### src/rtl/taxi_pkg.sv
// Shared taxi-core definitions: switch-reader FSM encoding and the default
// switch scan interval.
package taxi_pkg;

   typedef enum logic [2:0] {
      IDLE     = 3'd0,
      LOAD     = 3'd1,
      SHIFT_LO = 3'd2,
      SHIFT_HI = 3'd3,
      DONE     = 3'd4
   } hc165_state_e;

   // 20 ms between scans at 50 MHz
   localparam logic [19:0] SCAN_CNT_MAX_DEFAULT = 20'd999_999;

endpackage

### src/rtl/hc165_ctrl.sv
// Periodic reader for a chain of 74HC165 shift registers holding the fare/mode
// DIP switches. Define HC165_DEBOUNCE_EN to commit only two identical scans.
module hc165_ctrl
   import taxi_pkg::*;
#(
   parameter int          CHAIN_LEN    = 1,
   parameter int          CLK_DIV      = 4,
   parameter logic [19:0] SCAN_CNT_MAX = SCAN_CNT_MAX_DEFAULT,
   localparam int         DATA_W       = 8*CHAIN_LEN
)(
   input  logic              sys_clk,
   input  logic              sys_rst_n,
   input  logic              hc165_q7,
   output logic              hc165_pl_n,
   output logic              hc165_cp,
   output logic              hc165_ce_n,
   output logic [DATA_W-1:0] sw_data,
   output logic              sw_valid,
   output logic              sw_changed,
   output logic              busy
);

   localparam int               TMR_W     = $clog2(2*CLK_DIV) + 1;
   localparam int               BIT_W     = $clog2(DATA_W) + 1;
   localparam logic [TMR_W-1:0] LOAD_LAST = TMR_W'(2*CLK_DIV - 1);
   localparam logic [TMR_W-1:0] HALF_LAST = TMR_W'(CLK_DIV - 1);
   localparam logic [BIT_W-1:0] BIT_LAST  = BIT_W'(DATA_W - 1);

   hc165_state_e      state_r;
   hc165_state_e      state_nxt_s;
   logic [19:0]       scan_cnt_r;
   logic              scan_tick_s;
   logic [TMR_W-1:0]  tmr_r;
   logic              tmr_last_s;
   logic [BIT_W-1:0]  bit_cnt_r;
   logic [DATA_W-1:0] shreg_r;
   logic [DATA_W-1:0] sw_data_r;
   logic              commit_s;
   logic              accept_s;
   logic              pl_n_r;
   logic              cp_r;
   logic              ce_n_r;
   logic              sw_valid_r;
   logic              sw_changed_r;
   logic              busy_r;

`ifdef HC165_DEBOUNCE_EN
   logic [DATA_W-1:0] prev_r;

   assign accept_s = (shreg_r == prev_r);
`else
   assign accept_s = 1'b1;
`endif

   assign scan_tick_s = (scan_cnt_r == SCAN_CNT_MAX);
   // The word is complete when the last high half-period ends
   assign commit_s    = (state_r == SHIFT_HI) && (state_nxt_s == DONE);

   // Free-running scan interval counter; its wrap is the scan tick
   always_ff @(posedge sys_clk or negedge sys_rst_n) begin
      if (!sys_rst_n) begin
         scan_cnt_r <= 20'd0;
      end else if (scan_tick_s) begin
         scan_cnt_r <= 20'd0;
      end else begin
         scan_cnt_r <= scan_cnt_r + 20'd1;
      end
   end

   // Terminal count of the current phase timer
   always_comb begin
      tmr_last_s = 1'b0;
      case (state_r)
         LOAD:               tmr_last_s = (tmr_r == LOAD_LAST);
         SHIFT_LO, SHIFT_HI: tmr_last_s = (tmr_r == HALF_LAST);
         default:            tmr_last_s = 1'b0;
      endcase
   end

   // Next-state logic; ticks outside IDLE are simply ignored
   always_comb begin
      state_nxt_s = state_r;
      case (state_r)
         IDLE: begin
            if (scan_tick_s) state_nxt_s = LOAD;
            else             state_nxt_s = IDLE;
         end
         LOAD: begin
            if (tmr_last_s) state_nxt_s = SHIFT_LO;
            else            state_nxt_s = LOAD;
         end
         SHIFT_LO: begin
            if (tmr_last_s) state_nxt_s = SHIFT_HI;
            else            state_nxt_s = SHIFT_LO;
         end
         SHIFT_HI: begin
            if (!tmr_last_s)                state_nxt_s = SHIFT_HI;
            else if (bit_cnt_r == BIT_LAST) state_nxt_s = DONE;
            else                            state_nxt_s = SHIFT_LO;
         end
         DONE:    state_nxt_s = IDLE;
         default: state_nxt_s = IDLE;
      endcase
   end

   // State register, phase timer, bit counter and capture shift register
   always_ff @(posedge sys_clk or negedge sys_rst_n) begin
      if (!sys_rst_n) begin
         state_r   <= IDLE;
         tmr_r     <= '0;
         bit_cnt_r <= '0;
         shreg_r   <= '0;
      end else begin
         state_r <= state_nxt_s;
         if ((state_r == IDLE) || (state_nxt_s != state_r)) begin
            tmr_r <= '0;
         end else begin
            tmr_r <= tmr_r + TMR_W'(1'b1);
         end
         if (state_r == LOAD) begin
            bit_cnt_r <= '0;
         end else if ((state_r == SHIFT_HI) && tmr_last_s) begin
            bit_cnt_r <= bit_cnt_r + BIT_W'(1'b1);
         end
         // Sample q7 just before cp rises; first bit lands in the MSB
         if ((state_r == SHIFT_LO) && tmr_last_s) begin
            shreg_r <= {shreg_r[DATA_W-2:0], hc165_q7};
         end
      end
   end

   // Outputs are decoded from the next state so they line up with state_r
   always_ff @(posedge sys_clk or negedge sys_rst_n) begin
      if (!sys_rst_n) begin
         pl_n_r       <= 1'b1;
         cp_r         <= 1'b0;
         ce_n_r       <= 1'b1;
         busy_r       <= 1'b0;
         sw_valid_r   <= 1'b0;
         sw_changed_r <= 1'b0;
         sw_data_r    <= '0;
      end else begin
         pl_n_r       <= (state_nxt_s != LOAD);
         cp_r         <= (state_nxt_s == SHIFT_HI);
         ce_n_r       <= !((state_nxt_s == LOAD) || (state_nxt_s == SHIFT_LO) ||
                           (state_nxt_s == SHIFT_HI));
         busy_r       <= (state_nxt_s != IDLE);
         sw_valid_r   <= commit_s && accept_s;
         sw_changed_r <= commit_s && accept_s && (shreg_r != sw_data_r);
         if (commit_s && accept_s) begin
            sw_data_r <= shreg_r;
         end
      end
   end

`ifdef HC165_DEBOUNCE_EN
   // Every completed capture becomes the reference for the next scan
   always_ff @(posedge sys_clk or negedge sys_rst_n) begin
      if (!sys_rst_n) begin
         prev_r <= '0;
      end else if (commit_s) begin
         prev_r <= shreg_r;
      end
   end
`endif

   assign hc165_pl_n = pl_n_r;
   assign hc165_cp   = cp_r;
   assign hc165_ce_n = ce_n_r;
   assign busy       = busy_r;
   assign sw_valid   = sw_valid_r;
   assign sw_changed = sw_changed_r;
   assign sw_data    = sw_data_r;

endmodule

### config.mk
export PLATFORM = asap7
export DESIGN_NAME = hc165_ctrl
export DESIGN_NICKNAME = d
export VERILOG_FILES = /design/src/rtl/taxi_pkg.sv /design/src/rtl/hc165_ctrl.sv
export SDC_FILE = /design/constraint.sdc
export NUM_CORES = 1
export LEC_CHECK = 0
export BUFFER_PORTS_ARGS = -buffer_cell BUFx2_ASAP7_75t_R
export CORE_MARGIN = 1.5
export CORE_UTILIZATION = 30
export CORNER = WC
export CTS_BUF_LIST = BUFx16f_ASAP7_75t_R
export CTS_CLUSTER_DIAMETER = 30
export DETAILED_ROUTE_END_ITERATION = 7
export HOLD_SLACK_MARGIN = 15.0
export SETUP_SLACK_MARGIN = 2.0
export SLEW_MARGIN = 25
export SYNTH_ARGS = -nofsm -noshare
export SYNTH_HDL_FRONTEND = slang
export SYNTH_SLANG_ARGS = --single-unit
### constraint.sdc
# times in ps, capacitances in fF
create_clock -name sys_clk -period 930 [get_ports sys_clk]
set_input_delay 186 -clock sys_clk [delete_from_list [all_inputs] [get_ports sys_clk]]
set_output_delay 186 -clock sys_clk [all_outputs]
set_load 0.5 [all_outputs]
==> metrics.log, run 1 <==
INFO  metric coreArea = 125 sq um
INFO  metric number_of_global_route_vias_before_repair = roughly 2100
INFO  metric fin_worst_skew = ~3.5 ps
INFO  metric regToRegStartpoint = scan_cnt_r[0]$_DFF_PN0_
INFO  metric cts_max_path_buffers = 2
INFO  metric chipHeight = 14.3 um
INFO  metric routed_wirelength = between 500 and 600 um
INFO  metric power.ir.vdd_worst = 1.21 mV
INFO  metric diodes = 0
INFO  metric synth_seq_cells = 52
INFO  metric setup.worst_path.start = scan_cnt_r[0]$_DFF_PN0_
INFO  metric setup.worst_path.class = reg2reg
INFO  metric setup_repair_after_global_routing_missed_its_margin = false
INFO  metric largest_net_degree_at_the_start_of_global_routing = 29
INFO  metric dr_wl_m4 = 35 um
INFO  metric detail_route.drc_violations = 0
INFO  metric cts-resized-gates = 0
INFO  metric worst-slew-pin-transition = 172 ps
INFO  metric ctsRootBufferMaster = BUFx16f
INFO  metric num-fill-cells = 605
INFO  metric dpl-instance-area = 43.7 sq um
INFO  metric drt-vias-per-instance = approximately 5.8
INFO  metric path_max_fanout = 7
INFO  metric critical_path_arrival = 533 ps
INFO  metric routabilityCongestion = 0.502
INFO  metric worst_r2r_path_depth = 5
INFO  metric design_area = 45.8 sq um
INFO  metric drive_gt1_share = 30.7%
INFO  metric clk_pin_slew = 17 ps
INFO  metric fmax = 2.05 GHz
INFO  metric critPathCapture = hc165_ce_n$_DFF_PN1_
INFO  metric tritoncts_clock_tree = done
INFO  metric postRouteAntennaNets = 0
INFO  metric syn-instance-count = 245
INFO  metric die_x = roughly 14 um
INFO  metric setup-violations-final = 0
INFO  metric grt_overall_usage = around 3.7%
INFO  metric grt_overflow = 0
INFO  metric run_status = finished, final reports clean
INFO  metric synthToLayoutAreaGrowth = 19.0%
INFO  metric num-nets-final = 318
INFO  metric min_period_over_period = about 52%
INFO  metric routedWlPerCell = 1.51 um
INFO  metric layout_min_cycle_time = 487 ps
INFO  metric critPathLaunchType = flip-flop
INFO  metric quantity_of_i_o_buffers_inserted_on_ports = 16
INFO  metric htree_levels = 2
INFO  metric io-pin-count = 17
INFO  metric sum_of_internal_switching_and_leakage_power = about 82 uW
INFO  metric detail_route.first_pass.iterations = 2
INFO  metric numClockSinks = 52
INFO  metric worstSkewPairLatency = 57 ps
INFO  metric initial_standard_cell_utilization_of_the_core = 30.8%
INFO  metric top_signal_layer_used = M5
INFO  metric finalMaxSlewViolations = 0
INFO  metric hold_buffers = 0
INFO  metric cp_data_required_time = ~1000 ps
INFO  metric finalHoldViolCount = 0
INFO  metric powerDensity = 1790 nW/um^2
INFO  metric timing.critical_path.to_type = flip-flop
INFO  metric reg2reg_setup_slack = 443 ps
INFO  metric reg2reg_to = hc165_ce_n$_DFF_PN1_
INFO  metric floorplan.rows = 41
INFO  metric syn_avg_cell_area = 0.157 sq um
INFO  metric setup_total_negative_slack = 0 ps
INFO  metric initialDrtViolationCount = 83
INFO  metric relSlewSlack = 46.1%
INFO  metric dieArea = 205 sq um
INFO  metric ys_warn_count = 1
INFO  metric tritoncts.num_buffers = 5
INFO  metric m2_length = 250 um
INFO  metric min-delay-path-class = reg2reg
INFO  metric p_leak = 530 nW
INFO  metric grt_first_pass_wirelength = 1.03 mm
INFO  metric detailedPlacementHpwl = roughly 450 um
INFO  metric via_count_of_the_routed_design = ~2300
INFO  metric synth.lib_cells_used.distinct = 33
INFO  metric hold_slack_final = 92.7 ps
INFO  metric detailroute.wirelength.m3 = approximately 300 um
INFO  metric synthesis.area = 38.5 sq um
INFO  metric post-cts-setup-buffers = 0
INFO  metric cap_viol_max_count = 0
INFO  metric synth_seq_area_share = 51.3%
area by class of cell:
cell class / count / area (sq um) / area share, %
inverters: 31 / 1.37 / 3.00
flip-flops and latches: 52 / 19.7 / 43.1
tie cells: 52 / 2.27 / 4.97
clock inverters: 3 / 0.219 / 0.478
clock buffers: 5 / 1.60 / 3.51
repair buffers: 19 / 1.46 / 3.19
well taps: 82 / 2.39 / 5.23
multi-input cells: 154 / 16.7 / 36.6
metrics by stage:
stage	utilization (%)	setup slack [ps]	instances
finish	36.6	443	398
global route	36.6	427	398
CTS	36.5	422	396
detailed placement	35.0	424	388
global placement	35.0	429	388
floorplan	-	442	296
cells by family after synthesis:
logic type,count (synthesis),synth area share (%)
compound gates,40,12.2
xor+xnor,21,8.76
buf+inv,38,5.16
flops,52,51.3
other cells,1,0.114
simple gates,93,22.5
Yosys cell counts (all sizes together):
cell | count | area (sq um)
DFFASRHQN | 52 | 19.7
INV | 31 | 1.37
AND2 | 21 | 1.84
NAND2 | 17 | 1.49
XOR2 | 15 | 2.41
OA21 | 13 | 1.33
OR3 | 13 | 1.15
OR4 | 13 | 1.34
AND3 | 10 | 0.875
AOI21 | 10 | 1.17
BUF | 7 | 0.612
OAI21 | 7 | 0.816
NOR2 | 6 | 0.525
XNOR2 | 6 | 0.962
OR2 | 5 | 0.467
AO21 | 3 | 0.262
OA211 | 3 | 0.350
OR5 | 3 | 0.365
AND4 | 2 | 0.204
AND5 | 2 | 0.233
AO31 | 1 | 0.233
AOI211 | 1 | 0.175
NOR3 | 1 | 0.160
OA221 | 1 | 0.233
OA22 | 1 | 0.146
TIEHI | 1 | 0.0437
worst min-delay path by stage:
stage | startpoint | to | cells after the start
floorplan | bit_cnt_r[0]$_DFFE_PN0P_ | bit_cnt_r[0]$_DFFE_PN0P_ | 1
global placement | bit_cnt_r[0]$_DFFE_PN0P_ | bit_cnt_r[0]$_DFFE_PN0P_ | 1
detailed placement | bit_cnt_r[0]$_DFFE_PN0P_ | bit_cnt_r[0]$_DFFE_PN0P_ | 1
CTS | bit_cnt_r[0]$_DFFE_PN0P_ | bit_cnt_r[0]$_DFFE_PN0P_ | 1
global route | scan_cnt_r[0]$_DFF_PN0_ | scan_cnt_r[0]$_DFF_PN0_ | 0
finish | bit_cnt_r[0]$_DFFE_PN0P_ | bit_cnt_r[0]$_DFFE_PN0P_ | 1
power by group:
| part | switching [mW] | internal, mW | total (mW) |
|---|---|---|---|
| clock network | 0.0194 | 0.0301 | 0.0495 |
| registers | 0 | 0.0297 | 0.0298 |
| logic | 0.00217 | 0.000155 | 0.00271 |
| total | 0.0216 | 0.0599 | 0.0821 |
registers in the layout (all words and copies together) (netlist names), 3 cells and up:
| name | count |
|---|---|
| tmr_r | 4 |
| shreg_r | 8 |
| bit_cnt_r | 4 |
| sw_data | 8 |
| state_r | 3 |
| scan_cnt_r | 20 |
placed cells by master, fill, tap and decap left out:
cell type,synthesis,layout
AND2x2,21,21
AND3x1,10,10
AND4x1,2,2
AND5x1,2,2
AO21x1,3,3
AO31x2,1,1
AOI211x1,1,1
AOI21x1,10,10
BUFx16f,0,5
BUFx2,4,16
BUFx3,2,2
BUFx4f,0,1
DFFASRHQNx1,52,52
INVx1,30,30
INVx2,1,1
INVx3,0,3
NAND2x1,17,17
NOR2x1,6,6
NOR3x1,1,1
OA211x2,3,3
OA21x2,13,13
OA221x2,1,1
OA22x2,1,1
OAI21x1,7,7
OR2x2,4,4
OR2x4,1,1
OR3x1,12,12
OR3x2,1,1
OR4x1,12,12
OR4x2,1,1
OR5x1,2,2
OR5x2,1,1
TIEHIx1,1,52
XNOR2x2,6,6
XOR2x2,15,15
critical path: stages (launching register included):
cell and delay, ps:
DFFASRHQNx1 114, OR4x2 96, OR3x1 68, OR3x2 79
OA221x2 63, OA211x2 54
per-layer routing:
layer,GRT usage (%),vias to the layer above
M1,-,900
M2,8.43,1323
M3,7.40,67
M4,1.31,16
M5,0.964,0
M6,0,0
M7,0,-
No activity file was read; power rests on OpenSTA's default activity.
==> run 2, diff against run 1 <==
- clock period: 930 -> 450 ps (I/O delays scaled with it)
==> metrics.log, run 2 (synthesis gave the netlist of run 1 again) <==
INFO  metric run_status = finished, final reports clean (unchanged)
INFO  metric drt-vias-per-instance = 5.85 (was 5.79)
INFO  metric commonest_cells_after_routing_fill_and_taps_aside = DFFASRHQNx1 (52), TIEHIx1 (52), BUFx2 (40) (was DFFASRHQNx1 (52), TIEHIx1 (52), INVx1 (30))
INFO  metric cts_max_path_buffers = 2 (unchanged)
INFO  metric routedWlPerCell = 1.52 um (was 1.51 um)
INFO  metric power_switching = 43.8 uW (was 21.6 uW)
INFO  metric max_flop_register = scan_cnt_r (unchanged)
INFO  metric finalHoldViolCount = 0 (unchanged)
INFO  metric postRouteAntennaNets = 0 (unchanged)
INFO  metric tritoncts_clock_tree = done (unchanged)
INFO  metric fin_util = 37.9% (was 36.6%)
INFO  metric drive_gt1_share = 34.8% (was 30.7%)
INFO  metric tritoncts.num_buffers = 5 (unchanged)
INFO  metric die_x = 14.3 um (unchanged)
INFO  metric initialDrtViolationCount = 29 (was 83)
INFO  metric grt_overflow = 0 (unchanged)
INFO  metric min_period_over_period = 96.9% (was 52.4%)
INFO  metric cap_viol_max_count = 0 (unchanged)
INFO  metric layout_min_cycle_time = 436 ps (was 487 ps)
INFO  metric worstSkewPairLatency = 58 ps (was 57 ps)
INFO  metric synthToLayoutAreaGrowth = 23.2% (was 19.0%)
INFO  metric timing.critical_path.to_type = flip-flop (unchanged)
INFO  metric critical_path_arrival = 462 ps (was 533 ps)
INFO  metric diodes = 0 (unchanged)
INFO  metric num-nets-final = 341 (was 318)
INFO  metric worst-slew-pin-transition = 122 ps (was 172 ps)
INFO  metric path_max_fanout = 5 (was 7)
INFO  metric dieArea = 205 sq um (unchanged)
INFO  metric htree_levels = 2 (unchanged)
INFO  metric p_leak = 565 nW (was 530 nW)
INFO  metric coreArea = 125 sq um (unchanged)
INFO  metric initial_standard_cell_utilization_of_the_core = 30.8% (unchanged)
INFO  metric detail_route.drc_violations = 0 (unchanged)
INFO  metric relSlewSlack = 61.9% (was 46.1%)
INFO  metric design_area = 47.4 sq um (was 45.8 sq um)
INFO  metric largest_reg_flops = 20 (unchanged)
INFO  metric power.ir.vdd_worst = 3.03 mV (was 1.21 mV)
INFO  metric hold_buffers = 0 (unchanged)
INFO  metric sequentialPowerShare = 36.8% (was 36.3%)
INFO  metric io-pin-count = 17 (unchanged)
INFO  metric post-cts-setup-buffers = 0 (unchanged)
INFO  metric clock_power_share = 59.9% (was 60.4%)
INFO  metric sum_of_internal_switching_and_leakage_power = 167 uW (was 82.1 uW)
INFO  metric detail_route.first_pass.iterations = 3 (was 2)
INFO  metric clk_pin_slew = 17 ps (about the same)
INFO  metric setup_slack_placement = 18.1 ps (was 424 ps)
INFO  metric power_frac_comb = 3.3% (about the same)
INFO  metric fin_worst_skew = 3.74 ps (was 3.47 ps)
INFO  metric fmax = 2.29 GHz (was 2.05 GHz)
INFO  metric powerDensity = 3530 nW/um^2 (was 1790 nW/um^2)
INFO  metric number_of_global_route_vias_before_repair = 2343 (was 2131)
INFO  metric internal_power = 123 uW (was 59.9 uW)
INFO  metric setup_ws = 13.7 ps (was 443 ps)
INFO  metric cts-resized-gates = 0 (unchanged)
INFO  metric setup.worst_path.class = reg2reg (unchanged)
INFO  metric setup_total_negative_slack = 0 ps (unchanged)
INFO  metric quantity_of_i_o_buffers_inserted_on_ports = 16 (unchanged)
INFO  metric dpl-instance-area = 45.6 sq um (was 43.7 sq um)
INFO  metric numClockSinks = 52 (unchanged)
INFO  metric setup-violations-final = 0 (unchanged)
INFO  metric critPathLaunchType = flip-flop (unchanged)
INFO  metric ctsRootBufferMaster = BUFx16f (unchanged)
INFO  metric setup_repair_after_global_routing_missed_its_margin = false (unchanged)
INFO  metric via_count_of_the_routed_design = 2463 (was 2306)
INFO  metric cp_data_required_time = 476 ps (was 976 ps)
INFO  metric largest_net_degree_at_the_start_of_global_routing = 23 (was 29)
INFO  metric floorplan.rows = 41 (unchanged)
INFO  metric routabilityCongestion = 0.505 (was 0.502)
INFO  metric detailedPlacementHpwl = 484 um (was 449 um)
INFO  metric min-delay-path-class = in2async (was reg2reg)
INFO  metric chipHeight = 14.3 um (unchanged)
INFO  metric grt_first_pass_wirelength = 1.09 mm (was 1.03 mm)
INFO  metric netSwitchingFraction = 26.2% (was 26.3%)
INFO  metric routed_wirelength = 640 um (was 599 um)
INFO  metric grt_overall_usage = 4.00% (was 3.71%)
INFO  metric finalMaxSlewViolations = 0 (unchanged)
-- run 2: layout make-up --
| cell class | count | area [sq um] |
|---|---|---|
| clock buffer | 5 | 1.60 |
| clock inverter | 3 | 0.146 |
| fill | 619 | 77.6 |
| inverter | 31 | 1.37 |
| multi-input combinational | 154 | 16.7 |
| sequential | 52 | 19.7 |
| tap | 82 | 2.39 |
| tie | 52 | 2.27 |
| timing repair buffer | 42 | 3.15 |
-- run 2: power by group through the flow --
stage | registers (mW) | logic (mW) | clock network, mW
CTS | 0.0615 | 0.00549 | 0.102
global route | 0.0615 | 0.00608 | 0.106
floorplan | 0.0628 | 0.00269 | 0
finish | 0.0616 | 0.00550 | 0.100
detailed placement | 0.0627 | 0.00550 | 0
global placement | 0.0627 | 0.00546 | 0
-- run 2: critical path, stage by stage, from the launching register on --
cell and delay [ps]:
DFFASRHQNx1 120, OR4x1 68, OR3x1 56, OR4x1 77
XOR2x2 56, AND2x2 27
-- run 2: worst paths after layout --
path | start | to | slack [ps] | cells after the start
hold reg to reg | bit_cnt_r[0]$_DFFE_PN0P_ | bit_cnt_r[0]$_DFFE_PN0P_ | 94 | 1
max in group asynchronous | sys_rst_n | hc165_pl_n$_DFF_PN1_ | 280 | 2
setup reg to reg | scan_cnt_r[8]$_DFF_PN0_ | scan_cnt_r[18]$_DFF_PN0_ | 14 | 5
setup / recovery | scan_cnt_r[8]$_DFF_PN0_ | scan_cnt_r[18]$_DFF_PN0_ | 14 | 5
min in group sys_clk | hc165_q7 | shreg_r[0]$_DFFE_PN0P_ | 65 | 2
hold / removal | sys_rst_n | scan_cnt_r[1]$_DFF_PN0_ | 48 | 1
-- run 2: layer usage --
metal / GRT usage [%] / wire, um / up-vias
M7: 0 / 0 / -
M6: 0 / 0 / 0
M5: 0.964 / 15 / 0
M4: 1.71 / 41 / 17
M3: 8.15 / 331 / 103
M2: 8.67 / 252 / 1397
M1: - / - / 946
-- run 2: stage by stage --
step                      cells  hold WS (ps)
final                       421          47.7
after global routing        421          50.5
after detailed placement    413          93.5
after global placement      413          91.7
after CTS                   421          49.8
after floorplan             296          47.2
==> run 3, diff against run 2 <==
- BUFFER_PORTS_ARGS: -buffer_cell BUFx2_ASAP7_75t_R -> unset
- DONT_BUFFER_PORTS: unset -> 1
- SLEW_MARGIN: 25 -> unset
==> metrics.log, run 3 (synthesis gave the netlist of run 1 again) <==
INFO  metric run_status = finished, final reports clean (unchanged)
INFO  metric hold_buffers = 1 (was 0)
INFO  metric most_frequent_cp_cell = OR4x1 (unchanged)
INFO  metric coreArea = 125 sq um (unchanged)
INFO  metric cap_viol_max_count = 0 (unchanged)
INFO  metric tritoncts.num_buffers = 5 (unchanged)
INFO  metric clk_pin_slew = 17 ps (about the same)
INFO  metric worst_r2r_path_depth = 5 (unchanged)
INFO  metric die_x = 14.3 um (unchanged)
INFO  metric worstPathCellList = OR4x1, OR3x1, OR4x1, XOR2x2, AND2x2 (unchanged)
INFO  metric grt_overflow = 0 (unchanged)
INFO  metric design_area = 46.4 sq um (was 47.4 sq um)
INFO  metric cp_data_required_time = 475 ps (was 476 ps)
INFO  metric commonest_cells_after_routing_fill_and_taps_aside = DFFASRHQNx1 (52), TIEHIx1 (52), INVx1 (30) (was DFFASRHQNx1 (52), TIEHIx1 (52), BUFx2 (40))
INFO  metric io-pin-count = 17 (unchanged)
INFO  metric fin_worst_skew = 3.76 ps (was 3.74 ps)
INFO  metric timing.critical_path.to_type = flip-flop (unchanged)
INFO  metric setup.worst_path.class = reg2reg (unchanged)
INFO  metric tritoncts_clock_tree = done (unchanged)
INFO  metric critPathCapture = scan_cnt_r[18]$_DFF_PN0_ (unchanged)
INFO  metric fmax = 2.31 GHz (was 2.29 GHz)
INFO  metric routed_wirelength = 636 um (was 640 um)
INFO  metric chipHeight = 14.3 um (unchanged)
INFO  metric floorplan.rows = 41 (unchanged)
INFO  metric routabilityCongestion = 0.490 (was 0.505)
INFO  metric routedWlPerCell = 1.56 um (was 1.52 um)
INFO  metric sum_of_internal_switching_and_leakage_power = 169 uW (was 167 uW)
INFO  metric regToRegStartpoint = scan_cnt_r[7]$_DFF_PN0_ (was scan_cnt_r[8]$_DFF_PN0_)
INFO  metric num-nets-final = 327 (was 341)
INFO  metric relSlewSlack = 65.0% (was 61.9%)
INFO  metric initialDrtViolationCount = 49 (was 29)
INFO  metric path_max_fanout = 4 (was 5)
INFO  metric post-cts-setup-buffers = 0 (unchanged)
INFO  metric cts_max_path_buffers = 2 (unchanged)
INFO  metric worst-slew-pin-transition = 112 ps (was 122 ps)
INFO  metric via_count_of_the_routed_design = 2347 (was 2463)
INFO  metric largest_net_degree_at_the_start_of_global_routing = 53 (was 23)
INFO  metric power.ir.vdd_worst = 3.17 mV (was 3.03 mV)
INFO  metric numPlacedInstances = 398 (was 413)
INFO  metric min_period_over_period = 96.1% (was 96.9%)
INFO  metric quantity_of_i_o_buffers_inserted_on_ports = 0 (was 16)
INFO  metric detail_route.drc_violations = 0 (unchanged)
INFO  metric min-delay-path-class = in2reg (was in2async)
INFO  metric reg2reg_setup_slack = 18 ps (was 14 ps)
INFO  metric grt_overall_usage = 3.93% (was 4.00%)
INFO  metric critPathLaunchType = flip-flop (unchanged)
INFO  metric layout_min_cycle_time = 432 ps (was 436 ps)
INFO  metric detailedPlacementHpwl = 486 um (was 484 um)
INFO  metric ctsRootBufferMaster = BUFx16f (unchanged)
INFO  metric num-fill-cells = 606 (was 619)
INFO  metric reg2reg_to = scan_cnt_r[18]$_DFF_PN0_ (unchanged)
INFO  metric setup_repair_after_global_routing_missed_its_margin = false (unchanged)
INFO  metric timing.critical_path.slowest_stage_cell = DFFASRHQNx1 (unchanged)
INFO  metric diodes = 0 (unchanged)
INFO  metric number_of_global_route_vias_before_repair = 2291 (was 2343)
INFO  metric numClockSinks = 52 (unchanged)
INFO  metric maximum_single_stage_delay_on_the_critical_path = 105 ps (was 120 ps)
INFO  metric dpl-instance-area = 44.4 sq um (was 45.6 sq um)
INFO  metric powerDensity = 3650 nW/um^2 (was 3530 nW/um^2)
INFO  metric initial_standard_cell_utilization_of_the_core = 30.8% (unchanged)
INFO  metric grt_first_pass_wirelength = 1.07 mm (was 1.09 mm)
INFO  metric critical_path_arrival = 458 ps (was 462 ps)
INFO  metric worstSkewPairLatency = 57 ps (was 58 ps)
INFO  metric max_flop_register = scan_cnt_r (unchanged)
INFO  metric setup.worst_path.start = scan_cnt_r[7]$_DFF_PN0_ (was scan_cnt_r[8]$_DFF_PN0_)
INFO  metric synthToLayoutAreaGrowth = 20.7% (was 23.2%)
INFO  metric dieArea = 205 sq um (unchanged)
INFO  metric post_layout_nonfiller_instances = 407 (was 421)
INFO  metric drive_gt1_share = 32.6% (was 34.8%)
INFO  metric setup-violations-final = 0 (unchanged)
INFO  metric hold_depth = 1
INFO  metric largest_reg_flops = 20 (unchanged)
INFO  metric finalHoldViolCount = 0 (unchanged)
INFO  metric finalMaxSlewViolations = 0 (unchanged)
INFO  metric p_leak = 539 nW (was 565 nW)
INFO  metric postRouteAntennaNets = 0 (unchanged)
INFO  metric htree_levels = 2 (unchanged)
INFO  metric drt-vias-per-instance = 5.77 (was 5.85)
INFO  metric detail_route.first_pass.iterations = 3 (unchanged)
-- run 3: cell types whose count changed in the layout (fill, tap and decap cells not counted) --
cell / change
BUFx2: -13
BUFx3: -1
BUFx6f: -1
BUFx8: +1
INVx1: -2
INVx3: +1
INVx4: +1
-- run 3: layout make-up --
| cell class | instances | area (sq um) | share of cell area, % |
|---|---|---|---|
| sequential | 52 | 19.7 | 42.4 |
| inverter | 31 | 1.37 | 2.95 |
| multi-input combinational | 154 | 16.7 | 36.0 |
| tap | 82 | 2.39 | 5.15 |
| clock buffer | 5 | 1.60 | 3.45 |
| clock inverter | 3 | 0.219 | 0.471 |
| tie | 52 | 2.27 | 4.90 |
| timing repair buffer | 28 | 2.14 | 4.62 |
-- run 3: report_power, final --
part / total, mW / switching, mW / internal [mW]
clock: 0.103 / 0.0406 / 0.0621
combinational: 0.00514 / 0.00442 / 0.000320
sequential: 0.0615 / 0 / 0.0614
-- run 3: how the worst min path moves through the flow --
stage | startpoint | to | slack, ps
5_1_grt | hc165_q7 | shreg_r[0]$_DFFE_PN0P_ | 39
2_1_floorplan | sys_rst_n | hc165_ce_n$_DFF_PN1_ | 47
3_3_place_gp | sys_rst_n | hc165_ce_n$_DFF_PN1_ | 57
3_5_place_dp | sys_rst_n | hc165_ce_n$_DFF_PN1_ | 58
4_1_cts | hc165_q7 | shreg_r[0]$_DFFE_PN0P_ | 39
6_report | hc165_q7 | shreg_r[0]$_DFFE_PN0P_ | 41
-- run 3: worst max-delay path, delay by kind of cell (launching register included) --
family,cells,cell delay [ps]
xor gates and xnor gates,1,55
DFF,1,105
and+or+nand+nor,4,240
-- run 3: metrics by stage --
step / hold WS, ps / setup TNS [ps] / setup WS [ps] / utilization, %
after floorplan: 47.2 / -42.6 / -35.1 / -
after global placement: 57.1 / 0 / 25.3 / 35.6
after detailed placement: 58.0 / 0 / 20.7 / 35.6
after CTS: 39.1 / 0 / 17.9 / 37.2
after global routing: 39.3 / 0 / 7.29 / 37.2
final: 41.5 / 0 / 17.5 / 37.2
-- run 3: routing by layer --
layer  share of wire, %  global-route usage [%]  vias to the layer above  routed length, um
M5                  2.0                   0.865                        0                 13
M1                    -                       -                      918                  -
M7                    0                       0                        -                  0
M4                  6.0                    1.29                       16                 38
M2                   40                    8.85                     1339                257
M6                    0                       0                        0                  0
M3                   51                    8.07                       74                326
